`src/rtl/scan_mux_if.sv`:
```
// Bus bundle for scan_mux: channel inputs, control and the valid/ready output beat.
// The mask signal exists only when SCAN_MASK_EN is defined.
interface scan_mux_if #(
    parameter int unsigned N       = 10,
    parameter int unsigned W       = 1,
    parameter int unsigned DWELL_W = 4
);
    localparam int unsigned SW = $clog2(N);

    logic [N*W-1:0]     din;
    logic               mode;
    logic [SW-1:0]      sel;
    logic [DWELL_W-1:0] dwell;
    logic               out_ready;
    logic               out_valid;
    logic [W-1:0]       dout;
    logic [SW-1:0]      out_ch;
    logic               wrap;
`ifdef SCAN_MASK_EN
    logic [N-1:0]       mask;
`endif

    modport master (
`ifdef SCAN_MASK_EN
        output mask,
`endif
        output din, mode, sel, dwell, out_ready,
        input  out_valid, dout, out_ch, wrap
    );

    modport slave (
`ifdef SCAN_MASK_EN
        input  mask,
`endif
        input  din, mode, sel, dwell, out_ready,
        output out_valid, dout, out_ch, wrap
    );
endinterface

```
`src/rtl/scan_mux.sv`:
```
// N-channel registered selector with manual select and auto-scan (dwell gap), valid/ready output.
// Define SCAN_MASK_EN to add a per-channel scan enable mask.
module scan_mux #(
    parameter int unsigned N       = 10,
    parameter int unsigned W       = 1,
    parameter int unsigned DWELL_W = 4
) (
    input logic        clk,
    input logic        rst_n,
    scan_mux_if.slave  bus
);
    localparam int unsigned SW = $clog2(N);

    typedef enum logic [1:0] {StLoad, StHold, StGap} state_e;

    state_e             state_q, state_d;
    logic [SW-1:0]      ptr_q, ptr_d;
    logic [DWELL_W-1:0] gap_q, gap_d;
    logic               out_valid_q, out_valid_d;
    logic [W-1:0]       dout_q, dout_d;
    logic [SW-1:0]      out_ch_q, out_ch_d;
    logic               wrap_q, wrap_d;
    logic               scan_q, scan_d;

    logic [N-1:0]       chan_en;
    logic               any_en;
    logic [SW-1:0]      first_en;
    logic [SW-1:0]      nxt_ptr;
    int unsigned        nxt_idx;
    logic               sel_ok;
    logic               free;
    logic               do_load;
    logic [SW-1:0]      load_ptr;
    logic [SW-1:0]      ld_ch;

`ifdef SCAN_MASK_EN
    assign chan_en = bus.mask;
`else
    assign chan_en = '1;
`endif
    assign any_en = |chan_en;
    assign free   = !out_valid_q || bus.out_ready;

    function automatic logic [W-1:0] pick(input logic [N*W-1:0] d, input logic [SW-1:0] ch);
        logic [W-1:0] r;
        r = '0;
        for (int c = 0; c < int'(N); c++) begin
            if (ch == SW'(c)) r = d[c*W +: W];
        end
        return r;
    endfunction

    // Lowest enabled channel, and the next enabled channel searching cyclically from ptr+1.
    always_comb begin
        first_en = '0;
        for (int c = int'(N) - 1; c >= 0; c--) begin
            if (chan_en[c]) first_en = SW'(c);
        end
        nxt_ptr = ptr_q;
        nxt_idx = 0;
        for (int i = int'(N) - 1; i >= 1; i--) begin
            nxt_idx = 32'(ptr_q) + 32'(i);
            if (nxt_idx >= N) nxt_idx = nxt_idx - N;
            if (chan_en[nxt_idx]) nxt_ptr = SW'(nxt_idx);
        end
    end

    always_comb begin
        sel_ok = 1'b0;
        for (int c = 0; c < int'(N); c++) begin
            if (bus.sel == SW'(c)) sel_ok = chan_en[c];
        end
    end

    always_comb begin
        state_d     = state_q;
        ptr_d       = ptr_q;
        gap_d       = gap_q;
        out_valid_d = out_valid_q;
        dout_d      = dout_q;
        out_ch_d    = out_ch_q;
        wrap_d      = 1'b0;
        scan_d      = scan_q;
        do_load     = 1'b0;
        load_ptr    = ptr_q;
        ld_ch       = '0;

        unique case (state_q)
            StLoad: do_load = free;
            StHold: begin
                if (bus.out_ready) begin
                    ptr_d    = nxt_ptr;
                    load_ptr = nxt_ptr;
                    wrap_d   = (nxt_ptr < ptr_q);
                    if (bus.mode && (bus.dwell != '0)) begin
                        gap_d       = bus.dwell;
                        out_valid_d = 1'b0;
                        state_d     = StGap;
                    end else begin
                        do_load = 1'b1;
                    end
                end
            end
            StGap: begin
                gap_d = gap_q - 1'b1;
                // The last gap cycle loads directly so the beat period is dwell+1.
                if (!bus.mode || (gap_q <= 1)) do_load = 1'b1;
            end
            default: state_d = StLoad;
        endcase

        if (do_load) begin
            gap_d = '0;
            if (bus.mode) begin
                if (!any_en) begin
                    out_valid_d = 1'b0;
                    scan_d      = 1'b0;
                    state_d     = StLoad;
                end else begin
                    ld_ch       = scan_q ? load_ptr : first_en;
                    ptr_d       = ld_ch;
                    out_ch_d    = ld_ch;
                    dout_d      = pick(bus.din, ld_ch);
                    out_valid_d = 1'b1;
                    scan_d      = 1'b1;
                    state_d     = StHold;
                end
            end else begin
                scan_d  = 1'b0;
                state_d = StLoad;
                if (sel_ok) begin
                    dout_d      = pick(bus.din, bus.sel);
                    out_ch_d    = bus.sel;
                    out_valid_d = 1'b1;
                end else begin
                    out_valid_d = 1'b0;
                end
            end
        end
    end

    always_ff @(posedge clk or negedge rst_n) begin
        if (!rst_n) begin
            state_q     <= StLoad;
            ptr_q       <= '0;
            gap_q       <= '0;
            out_valid_q <= 1'b0;
            dout_q      <= '0;
            out_ch_q    <= '0;
            wrap_q      <= 1'b0;
            scan_q      <= 1'b0;
        end else begin
            state_q     <= state_d;
            ptr_q       <= ptr_d;
            gap_q       <= gap_d;
            out_valid_q <= out_valid_d;
            dout_q      <= dout_d;
            out_ch_q    <= out_ch_d;
            wrap_q      <= wrap_d;
            scan_q      <= scan_d;
        end
    end

    assign bus.out_valid = out_valid_q;
    assign bus.dout      = dout_q;
    assign bus.out_ch    = out_ch_q;
    assign bus.wrap      = wrap_q;
endmodule
```
`src/flat_wrapper.sv`:
```
// flat-port wrapper written by rule: the top's interface ports become plain ports
module scan_mux_flat 
#(
    parameter int unsigned N       = 10,
    parameter int unsigned W       = 1,
    parameter int unsigned DWELL_W = 4
)
  (clk, rst_n, bus_din, bus_mode, bus_sel, bus_dwell, bus_out_ready, bus_out_valid, bus_dout, bus_out_ch, bus_wrap);
  scan_mux_if #(.N(N), .W(W), .DWELL_W(DWELL_W)) bus_i ();
  input logic clk;
  input logic rst_n;
  input wire logic [$bits(bus_i.din)-1:0] bus_din;
  input wire logic [$bits(bus_i.mode)-1:0] bus_mode;
  input wire logic [$bits(bus_i.sel)-1:0] bus_sel;
  input wire logic [$bits(bus_i.dwell)-1:0] bus_dwell;
  input wire logic [$bits(bus_i.out_ready)-1:0] bus_out_ready;
  output wire logic [$bits(bus_i.out_valid)-1:0] bus_out_valid;
  output wire logic [$bits(bus_i.dout)-1:0] bus_dout;
  output wire logic [$bits(bus_i.out_ch)-1:0] bus_out_ch;
  output wire logic [$bits(bus_i.wrap)-1:0] bus_wrap;
  assign bus_i.din = bus_din;
  assign bus_i.mode = bus_mode;
  assign bus_i.sel = bus_sel;
  assign bus_i.dwell = bus_dwell;
  assign bus_i.out_ready = bus_out_ready;
  assign bus_out_valid = bus_i.out_valid;
  assign bus_dout = bus_i.dout;
  assign bus_out_ch = bus_i.out_ch;
  assign bus_wrap = bus_i.wrap;
  scan_mux #(.N(N), .W(W), .DWELL_W(DWELL_W)) u_core (.clk(clk), .rst_n(rst_n), .bus(bus_i));
endmodule
```
`config.mk`:
```
export PLATFORM = ihp-sg13g2
export DESIGN_NAME = scan_mux_flat
export DESIGN_NICKNAME = d
export VERILOG_FILES = /design/src/rtl/scan_mux_if.sv /design/src/rtl/scan_mux.sv /design/src/flat_wrapper.sv
export SDC_FILE = /design/constraint.sdc
export NUM_CORES = 1
export LEC_CHECK = 0
export BUFFER_PORTS_ARGS = -buffer_cell sg13g2_buf_2
export CAP_MARGIN = 0
export CORE_ASPECT_RATIO = 1.1
export CORE_MARGIN = 24
export CORE_UTILIZATION = 30
export DETAILED_ROUTE_END_ITERATION = 6
export HOLD_SLACK_MARGIN = 0.02
export PLACE_DENSITY_LB_ADDON = 0.15
export SYNTH_ARGS = -nofsm -noshare
export SYNTH_HDL_FRONTEND = slang
export SYNTH_SLANG_ARGS = --single-unit
```
`constraint.sdc`:
```
create_clock -name clk -period 2.56 [get_ports clk]
set_input_delay 0 -clock clk [delete_from_list [all_inputs] [get_ports clk]]
set_output_delay 0 -clock clk [all_outputs]
set_load 0.1 [all_outputs]
```
# Yosys cells after proc, flatten, opt, wreduce, memory -nomap -nowiden
# Memories as Yosys holds them, arrays and structs flattened.
# Cells that the tools add are included.
# totals
memories,9
wordCells,186
rom_bits,144
out_inout_bits,7
regBits,18
input_bits,22
# op_classes
addsub,19
eq_ne,23
n_mux,88
magnitude_cmp,20
n_reduce_logical,19
# memory_table
name,words,width,rd,rd_clocked_by_memory_dff,write_ports,line,source
(name not given),16,1,1,0,0,scan_mux.sv:64,if (chan_en[nxt_idx]) nxt_ptr = SW'(nxt_idx);
(name not given),16,1,1,0,0,scan_mux.sv:64,
(name not given),16,1,1,0,0,scan_mux.sv:64,
(name not given),16,1,1,0,0,scan_mux.sv:64,
(name not given),16,1,1,0,0,scan_mux.sv:64,
(name not given),16,1,1,0,0,scan_mux.sv:64,
+3 memories,--,--,--,--,--,--,
# op_table
cell,n
$ge 32x4->1 const B,9
$lt 32x5->1 const B,9
$mux 32,9
$sub 32x4->32 const B,9
$mux 4,19
$mux 1,54
$eq 4x3->1 const B,8
$add 4x3->5 const B,4
$eq 4x2->1 const B,4
$eq 4x4->1 const B,4
$add 4x2->5 const B,2
$add 4x4->5 const B,2
$reduce_and 3->1,3
$eq 4x1->1 const B,2
$logic_not 4->1,2
$pmux 4 s2,1
$reduce_bool 2->1,4
$mux 2,3
$add 4x1->5 const B,1
$le 4x1->1 const B,1
$lt 4x4->1,1
$pmux 2 s2,1
$reduce_bool 4->1,1
$sub 4x1->4 const B,1
other kinds (13),15

# Longest topological paths before layout
# Gate-level depths: netlist of the first run.
# depth
word_depth,29
ltp_mapped,9
mapped_depth_nobuf,7

# Least setup slack after synthesis of the first run
# Ideal clock, no wire load.
# synth_timing
path_type,register -> register
startpoint,register u_core.state_q[0]
endpoint,"register u_core.dout_q, in the netlist u_core.bus.dout"
path_stages_with_launch,9
setup_ps,126
t_required_ps,2434
synth_period_minus_slack_ps,1287
path_slack_ps,1273
arrival_ps,1161
path_buffers,1
path_cell_list,dfrbpq_1 nand3b_1 buf_4 and2_1 or4_1 a221oi_1 a21oi_1 nor4_2 nor4_1
# synth_between
elab_chain_cells,15
elab_cells_between_ends,28
cone_classes,eq/ne (11); mux (14); reduce/logical (3)
# synth_rtl
item,line,source
"start, declared",scan_mux.sv:16,"state_e state_q, state_d;"
"start signal, assigned",scan_mux.sv:144,state_q <= StLoad;
"start signal, assigned",scan_mux.sv:153,state_q <= state_d;
$eq 2x1->1,scan_mux.sv:88,unique case (state_q)
$mux 4,scan_mux.sv:88,
$mux 4,scan_mux.sv:120,ld_ch = scan_q ? load_ptr : first_en;
$logic_not 4->1,scan_mux.sv:48,if (ch == SW'(c)) r = d[c*W +: W];
$mux 1 (10 in a row),scan_mux.sv:48,
$mux 1,scan_mux.sv:114,if (bus.mode) begin
"end signal, assigned",scan_mux.sv:157,dout_q <= dout_d;
"end, declared",scan_mux.sv:20,"logic [W-1:0] dout_q, dout_d;"
# Parallel ways exist; a longest one is shown, timed or not.
# A chain may end at the register's enable or synchronous reset.

# Worst setup path after layout of the first run
# layout_timing
startpoint,register u_core.state_q[1]
endpoint,"register u_core.dout_q, in the netlist u_core.bus.dout"
# The elaborated chain is that of the path after synthesis.

==> results of run 1 <==
-- kinds of logic after synthesis --
| group | count (synthesis) | synth area share (%) |
|---|---|---|
| simple gates | 98 | 33.0 |
| compound gates | 52 | 20.2 |
| buf+inv | 19 | 4.99 |
| flops | 18 | 34.2 |
| mux | 7 | 6.47 |
| xor+xnor | 2 | 1.12 |
-- flip-flops by register name, summed over array words and instances, names as in the netlist --
name                  count
u_core.scan_q             1
u_core.bus.wrap           1
u_core.bus.out_ch         4
u_core.bus.dout           1
u_core.ptr_q              4
u_core.state_q            2
u_core.bus.out_valid      1
u_core.gap_q              4
-- path summary, 6_finish.rpt --
check | end | slack, ps
worst max-delay path | u_core.bus.dout | 920
worst min register to register | u_core.bus.out_ch[2] | 300
max in group asynchronous | u_core.bus.out_ch[1] | 2020
worst min-delay path | u_core.gap_q[1] | 30
min in group clk | u_core.gap_q[1] | 40
worst max register to register | u_core.bus.dout | 920
-- per-layer routing --
| layer | GRT usage, % | vias to the layer above |
|---|---|---|
| Metal5 | 0 | - |
| Metal4 | 0.226 | 0 |
| Metal3 | 7.44 | 35 |
| Metal2 | 9.38 | 683 |
| Metal1 | - | 785 |
-- cell usage after synthesis (all sizes together) --
library cell,instances
nand2b,10
nand3,9
a21o,4
mux4,2
nand3b,3
buf,7
nor4,5
nand2,16
a21oi,19
or4,1
nor2b,5
inv,12
mux2,5
and2,5
o21ai,17
nor3,13
nor2,26
a221oi,4
xnor2,2
or2,4
a22oi,8
or3,1
dfrbpq,18
-- final cells by class --
type	count	area share, %
multi-input cells	159	53.7
flip-flops and latches	18	30.1
repair buffers	38	11.2
clock buffers	5	2.48
inverters	12	2.23
clock inverters	2	0.372
-- power by group through the flow --
stage / clock network, mW / registers, mW / logic [mW]
floorplan: 0 / 0.727 / 0.385
global placement: 0 / 0.596 / 0.686
detailed placement: 0 / 0.594 / 0.679
CTS: 0.146 / 0.591 / 0.680
global route: 0.158 / 0.602 / 0.748
finish: 0.142 / 0.589 / 0.673
-- stage by stage --
stage | setup WS, ps | cell area [um^2] | utilization, % | hold slack (ps) | power [mW]
floorplan | 1270 | 2580 | - | 97.0 | 1.11
global placement | 986 | 2840 | 34.1 | 227 | 1.28
detailed placement | 945 | 2840 | 34.1 | 233 | 1.27
CTS | 920 | 2930 | 35.1 | 28.6 | 1.42
global route | 785 | 2930 | 35.1 | 30.7 | 1.51
finish | 918 | 2930 | 35.1 | 32.7 | 1.40
-- critical path, stage by stage (launching register included) --
cell and delay, ps:
dfrbpq_1 240, nand3b_1 300, buf_1 210, and2_1 110
or4_1 180, a221oi_1 160, a21oi_1 110, nor4_2 150
nor4_1 70
==> impl_metrics.json, run 1 <==
{
  "drt-total-wl_mm": 5.99,
  "post-cts-setup-buffer-count": 0,
  "hold_viol": 0,
  "cts_resized": 0,
  "vdd.ir_drop.worst_uv": 2000,
  "place_hpwl_mm": 4.90,
  "switchingPower_mw": 0.573,
  "seq_area_um2": 882,
  "die_w_um": 136,
  "holdCritPathClass": "primary input to asynchronous set/reset pin",
  "final_common_cell": "buf_2",
  "path_clk_slew_ps": 40,
  "pwr-share-clk_pct": 10.1,
  "ant_nets": 0,
  "cp_max_fo": 8,
  "synth_area_leaders": "dfrbpq_1, nor2_1, a21oi_1",
  "fin_worst_skew_ps": 4.56,
  "antenna_found_initial": 0,
  "worstRegToRegCells": 8,
  "grt_max_degree": 9,
  "period_share_pct": 64.1,
  "fp.coreArea_um2": 8350,
  "wl_metal2_mm": 2.86,
  "finalCriticalPeriod_ps": 1640,
  "syn-instance-count": 196,
  "wl_metal3_mm": 2.92,
  "cts_root_buf": "buf_4",
  "swShare_pct": 40.8,
  "top_layer_used": "Metal4",
  "drive_gt1_share_pct": 14.5,
  "port_buffers": 28,
  "gr-total-overflow": 0,
  "grt_pass1_wl_mm": 9.41,
  "mostFrequentLayoutCells": "buf_2, nor2_1, a21oi_1",
  "required_ps": 2630,
  "critPathCaptureType": "register",
  "cts_inserted_buffers": 5,
  "pwr-share-comb_pct": 47.9,
  "fin_setup_tns_ps": 0,
  "clock_path_buffers": 2,
  "fanout_violations": 0,
  "metal4_length_um": 215,
  "grtUsageTotal_pct": 4.22,
  "yosys.area.top_type": "dfrbpq_1",
  "leakagePower_nw": 345,
  "syn-mean-instance-area_um2": 13.2,
  "finalMaxSlewViolations": 0,
  "status": "complete, no violations",
  "yosysWarningCount": 1,
  "finalSetupViolations": 0,
  "drt_iter0_markers": 86,
  "multi_input_area_um2": 1570,
  "path_class": "register to register",
  "relSlewSlack_pct": 87.4,
  "cts_tree": "done",
  "vias": 1503,
  "insertion_delay_ps": 190,
  "start_util_pct": 30.9,
  "fin_nets": 256,
  "cts_sinks": 18,
  "areaGrowthSynthToFinish_pct": 13.4,
  "crit_arrival_ps": 1710,
  "rows": 25,
  "cap_viol_max_count": 0,
  "synth-seq-cells": 18,
  "synth_top_area_share_pct": 34.2,
  "power_density_nw_per_um2": 480,
  "seq_area_frac_synth_pct": 34.2,
  "fillCellCount": 573,
  "num_io_pins": 29,
  "placedCellCount": 227,
  "die-area_um2": 19800,
  "h-tree-depth": 2,
  "rsz0062_at_grt": "no",
  "n_antenna_cell": 0,
  "die_h_um": 145,
  "seq_power_share_pct": 41.9,
  "power.internal_mw": 0.832,
  "n_tap_cell": 0,
  "finalNonFillerCells": 234,
  "synthesis.area_um2": 2580,
  "worst_pin_slew_ps": 315,
  "gp_congestion": 0.494,
  "synthesis.nets": 218,
  "grt_pass1_vias": 1547,
  "via_per_inst": 6.42,
  "fmax_mhz": 609,
  "cts_hold_buf": 0,
  "cp-start-kind": "register",
  "crit_path_start": "u_core.state_q[1]",
  "drc_errors": 0,
  "first_pass_iters": 4,
  "wl_per_cell_um": 25.6,
  "yosysUniqueCellTypes": 26,
  "r2r_start": "u_core.state_q[1]"
}
Power figures use the tool's default switching activity.
==> run 2: changes to the inputs <==
==> constraint.sdc (replaced) <==
create_clock -name clk -period 1.7 [get_ports clk]
set_input_delay 0 -clock clk [delete_from_list [all_inputs] [get_ports clk]]
set_output_delay 0 -clock clk [all_outputs]
set_load 0.1 [all_outputs]
==> run 2 against run 1 <==
Net effect:
- routed wire length up 1.6%
- combinational power up 55%
- die area unchanged
- non-clock buffer count up 5
- critical endpoint unchanged
- via count down 1.0%
- worst setup slack worse by 680 ps
- total power up 52%
- register-to-register slack worse by 680 ps
- critical path depth up 1
- count of clock-buffer cells in the layout unchanged
- final cell count up 2.1%
- core utilization up 0.46 points
==> impl_metrics.json, run 2 (synthesis gave the netlist of run 1 again) <==
{
  "start_util_pct": 30.9,
  "antenna_found_initial": 0,
  "cp.buffers_inverters": 2,
  "post-cts-setup-buffer-count": 0,
  "final_common_cell": "buf_2",
  "fin_nets": 261,
  "cts_inserted_buffers": 5,
  "wl_per_cell_um": 25.5,
  "h-tree-depth": 2,
  "drt-total-wl_mm": 6.09,
  "vias": 1488,
  "cp.depth": 9,
  "r2r_start": "u_core.state_q[1]",
  "insertion_delay_ps": 190,
  "die-area_um2": 19800,
  "cp_max_fo": 8,
  "vdd.ir_drop.worst_uv": 4830,
  "cts_root_buf": "buf_4",
  "path_class": "register to register",
  "crit_arrival_ps": 1530,
  "first_pass_iters": 4,
  "status": "complete, no violations",
  "slowest_delay_ps": 230,
  "crit_family": "simple AND/OR/NAND/NOR gates",
  "ant_nets": 0,
  "path_clk_slew_ps": 40,
  "drc_errors": 0,
  "num_io_pins": 29,
  "finalSetupViolations": 0,
  "areaGrowthSynthToFinish_pct": 14.9,
  "worst_pin_slew_ps": 301,
  "relSlewSlack_pct": 88.0,
  "pre_cts_ws_ps": 263,
  "cts_resized": 0,
  "finalCriticalPeriod_ps": 1460,
  "finalMaxSlewViolations": 0,
  "gr-total-overflow": 0,
  "setup_slack_ps": 242,
  "path_cells": "nand3b_1 > buf_1 > buf_1 > nor2_1 > a22oi_1 > a22oi_1 > a21oi_1 > nor4_2 > nor4_1",
  "rr_endpoint": "u_core.bus.dout",
  "fmax_mhz": 686,
  "rsz0062_at_grt": "no",
  "worst_path_max_delay_cell": "dfrbpq_1",
  "clock_path_buffers": 2,
  "mostFrequentLayoutCells": "buf_2, nor2_1, a21oi_1",
  "fin_setup_tns_ps": 0,
  "cp-start-kind": "register",
  "fin_worst_skew_ps": 4.38,
  "cts_hold_buf": 0,
  "die_h_um": 145,
  "required_ps": 1770,
  "n_antenna_cell": 0,
  "fanout_violations": 0,
  "worstRegToRegCells": 9,
  "cts_sinks": 18,
  "regToRegSetupSlack_ps": 240,
  "n_tap_cell": 0,
  "die_w_um": 136,
  "grt_max_degree": 9,
  "leakagePower_nw": 342,
  "place_hpwl_mm": 5.13,
  "drt_iter0_markers": 114,
  "hold_viol": 0,
  "fp.coreArea_um2": 8350,
  "cap_viol_max_count": 0,
  "drive_gt1_share_pct": 14.6,
  "power_density_nw_per_um2": 719,
  "critPathCaptureType": "register",
  "grt_pass1_vias": 1586,
  "cts_tree": "done",
  "grt_pass1_wl_mm": 9.86,
  "via_per_inst": 6.23,
  "gp_congestion": 0.495,
  "rows": 25,
  "holdCritPathClass": "primary input to asynchronous set/reset pin",
  "port_buffers": 28,
  "period_share_pct": 85.8,
  "crit_path_start": "u_core.state_q[1]",
  "grtUsageTotal_pct": 4.38
}
## run 2: area by class of cell
| cell class | instances | area [um^2] |
|---|---|---|
| multi-input combinational | 159 | 1570 |
| clock buffer | 5 | 72.6 |
| clock inverter | 2 | 10.9 |
| fill | 577 | 5380 |
| inverter | 12 | 65.3 |
| timing repair buffer | 43 | 365 |
| sequential | 18 | 882 |
## run 2: routing by layer
| layer | routed length, um | part of all wire, % | vias up | global-route usage [%] |
|---|---|---|---|---|
| Metal5 | 0 | 0 | - | 0 |
| Metal4 | 104 | 1.7 | 0 | 0.0904 |
| Metal3 | 3020 | 50 | 21 | 7.56 |
| Metal2 | 2970 | 49 | 670 | 10.1 |
| Metal1 | - | - | 797 | - |
## run 2: through the flow
step	instances	cell area (um^2)	util (%)	power, mW	hold WS [ps]
after floorplan	196	2580	-	1.67	97.0
after global placement	232	2880	34.5	1.95	229
after detailed placement	232	2880	34.5	1.94	228
after CTS	239	2970	35.5	2.15	31.4
after global routing	239	2970	35.5	2.30	29.6
final	239	2970	35.5	2.13	33.0
## run 2: worst max path at each step
stage	endpoint	slack, ps
CTS	u_core.bus.dout	250
finish	u_core.bus.dout	240
detailed placement	u_core.bus.dout	260
global placement	u_core.bus.dout	270
floorplan	u_core.bus.dout	410
global route	u_core.bus.dout	120
## run 2: power breakdown
| part | internal [mW] | total [mW] | switching, mW |
|---|---|---|---|
| clock | 0.111 | 0.207 | 0.0951 |
| sequential | 0.797 | 0.884 | 0.0866 |
| combinational | 0.355 | 1.04 | 0.689 |
==> run 3: changes to the inputs <==
--- a/config.mk
+++ b/config.mk
@@ -8,7 +8,6 @@
 export BUFFER_PORTS_ARGS = -buffer_cell sg13g2_buf_2
 export CAP_MARGIN = 0
 export CORE_ASPECT_RATIO = 1.1
-export CORE_MARGIN = 24
 export CORE_UTILIZATION = 30
 export DETAILED_ROUTE_END_ITERATION = 6
 export HOLD_SLACK_MARGIN = 0.02
==> run 3 against run 2 <==
Net effect:
- sequential power hardly changed
- non-clock buffer count is 1 higher
- sequential share of layout area decreased by 0.14 points
- via count grew 1.2%
- design area is 0.49% higher
- first-iteration DRC count shrank 2.6%
- clock skew is essentially flat
==> impl_metrics.json, run 3 (synthesis gave the netlist of run 1 again) <==
{
  "gp_congestion": 0.524,
  "cts_sinks": 18,
  "r2r_start": "u_core.state_q[1]",
  "drt_iter0_markers": 111,
  "timing.critical_path.to": "u_core.bus.dout",
  "vdd.ir_drop.worst_uv": 3150,
  "die-area_um2": 16300,
  "mostFrequentLayoutCells": "buf_2, nor2_1, a21oi_1",
  "place_hpwl_mm": 4.92,
  "required_ps": 1760,
  "start_util_pct": 31.1,
  "status": "complete, no violations",
  "antenna_found_initial": 0,
  "cap_viol_max_count": 0,
  "path_cells": "nand3b_1 > buf_1 > or2_1 > a22oi_1 > a22oi_1 > a21oi_1 > nor4_2 > nor4_1",
  "vias": 1506,
  "worst_path_most_repeated_cell": "a22oi_1",
  "wl_metal2_mm": 2.84,
  "pwr-share-clk_pct": 10.2,
  "gr-total-overflow": 0,
  "path_class": "register to register",
  "setup_slack_ps": 261,
  "num_io_pins": 29,
  "wl_per_cell_um": 24.8,
  "cts_inserted_buffers": 5,
  "drc_errors": 0,
  "critPathCaptureType": "register",
  "fin_nets": 262,
  "cp_max_fo": 8,
  "n_antenna_cell": 0,
  "wl_metal3_mm": 3.03,
  "rsz0062_at_grt": "no",
  "fp.coreArea_um2": 8300,
  "hold_viol": 0,
  "die_w_um": 123,
  "grt_pass1_vias": 1601,
  "cp-start-kind": "register",
  "power.internal_mw": 1.26,
  "drt-total-wl_mm": 5.96,
  "grt_max_degree": 9,
  "relSlewSlack_pct": 87.8,
  "fmax_mhz": 695,
  "place_area_um2": 2880,
  "rows": 25,
  "ant_nets": 0,
  "via_per_inst": 6.28,
  "fin_worst_skew_ps": 4.53,
  "switchingPower_mw": 0.879,
  "crit_path_start": "u_core.state_q[1]",
  "worst_path_max_delay_cell": "dfrbpq_1",
  "leakagePower_nw": 337,
  "pwr-share-comb_pct": 48.6,
  "crit_arrival_ps": 1500,
  "cp.depth": 8,
  "pre_cts_ws_ps": 284,
  "n_tap_cell": 0,
  "power_density_nw_per_um2": 719,
  "fillCellCount": 574,
  "cts_tree": "done",
  "clock_path_buffers": 2,
  "worst_pin_slew_ps": 305,
  "finalMaxSlewViolations": 0,
  "post-cts-setup-buffer-count": 0,
  "insertion_delay_ps": 190,
  "cp.buffers_inverters": 1,
  "slowest_delay_ps": 230,
  "first_pass_iters": 4,
  "worstRegToRegCells": 8,
  "period_share_pct": 84.7,
  "port_buffers": 28,
  "metal4_length_um": 92,
  "h-tree-depth": 2,
  "finalCriticalPeriod_ps": 1440,
  "fin_setup_tns_ps": 0,
  "holdCritPathClass": "primary input to register",
  "grt_pass1_wl_mm": 9.68,
  "regToRegSetupSlack_ps": 260,
  "path_clk_slew_ps": 40,
  "finalSetupViolations": 0,
  "areaGrowthSynthToFinish_pct": 15.5,
  "grtUsageTotal_pct": 5.27,
  "swShare_pct": 41.0,
  "fin_area_um2": 2980,
  "seq_power_share_pct": 41.2,
  "drive_gt1_share_pct": 14.2,
  "rr_endpoint": "u_core.bus.dout",
  "cts_root_buf": "buf_4",
  "crit_family": "simple AND/OR/NAND/NOR gates",
  "final_common_cell": "buf_2",
  "die_h_um": 132,
  "fanout_violations": 0
}
-- run 3: cell types whose count changed in the layout (fill, tap and decap cells not counted), sizes merged --
cell | before | now
dlygate4sd3 | 0 | 1
-- run 3: power groups by stage --
stage	clock network [mW]	logic [mW]	registers (mW)
3_5_place_dp	0	1.04	0.893
3_3_place_gp	0	1.05	0.894
6_report	0.219	1.04	0.883
5_1_grt	0.246	1.16	0.902
4_1_cts	0.227	1.04	0.886
2_1_floorplan	0	0.579	1.09
-- run 3: repair_timing --
action | in CTS | in global routing
hold endpoints to repair | 0 | 3
hold buffers | 0 | 1
resized for setup | 0 | 0
-- run 3: final cells by class --
type                    count  area (um^2)  area share [%]
inverters                  12         65.3            2.19
clock inverters             2         10.9           0.365
multi-input cells         159         1570            52.7
clock buffers               5         72.6            2.43
repair buffers             44          379            12.7
flip-flops and latches     18          882            29.6
-- run 3: routing by layer --
metal	vias to the layer above	track usage [%]	part of all wire [%]
Metal1	799	-	-
Metal2	689	11.9	48
Metal3	18	9.45	51
Metal4	0	0	1.5
Metal5	-	0	0
-- run 3: worst min-delay path: cells and delay by family --
family | cells | cell delay (ps)
AOI/OAI and AO/OA | 2 | 140
buffers and inverters | 1 | 60
-- run 3: stage by stage --
step                hold slack (ps)  power [mW]  std cells  util, %
floorplan                      97.0        1.67        196        -
global placement                228        1.95        232     34.7
detailed placement              226        1.93        232     34.7
CTS                            22.7        2.16        239     35.7
global route                   34.0        2.30        240     35.9
finish                         39.7        2.14        240     35.9
-- run 3: worst min path at each step --
stage          cells after the start         start         endpoint
2_1_floorplan                      0         rst_n  u_core.bus.dout
3_3_place_gp                       1         rst_n  u_core.gap_q[1]
3_5_place_dp                       1         rst_n  u_core.gap_q[3]
6_report                           3  bus_dwell[2]  u_core.gap_q[2]
5_1_grt                            3  bus_dwell[2]  u_core.gap_q[2]
4_1_cts                            1         rst_n  u_core.gap_q[3]
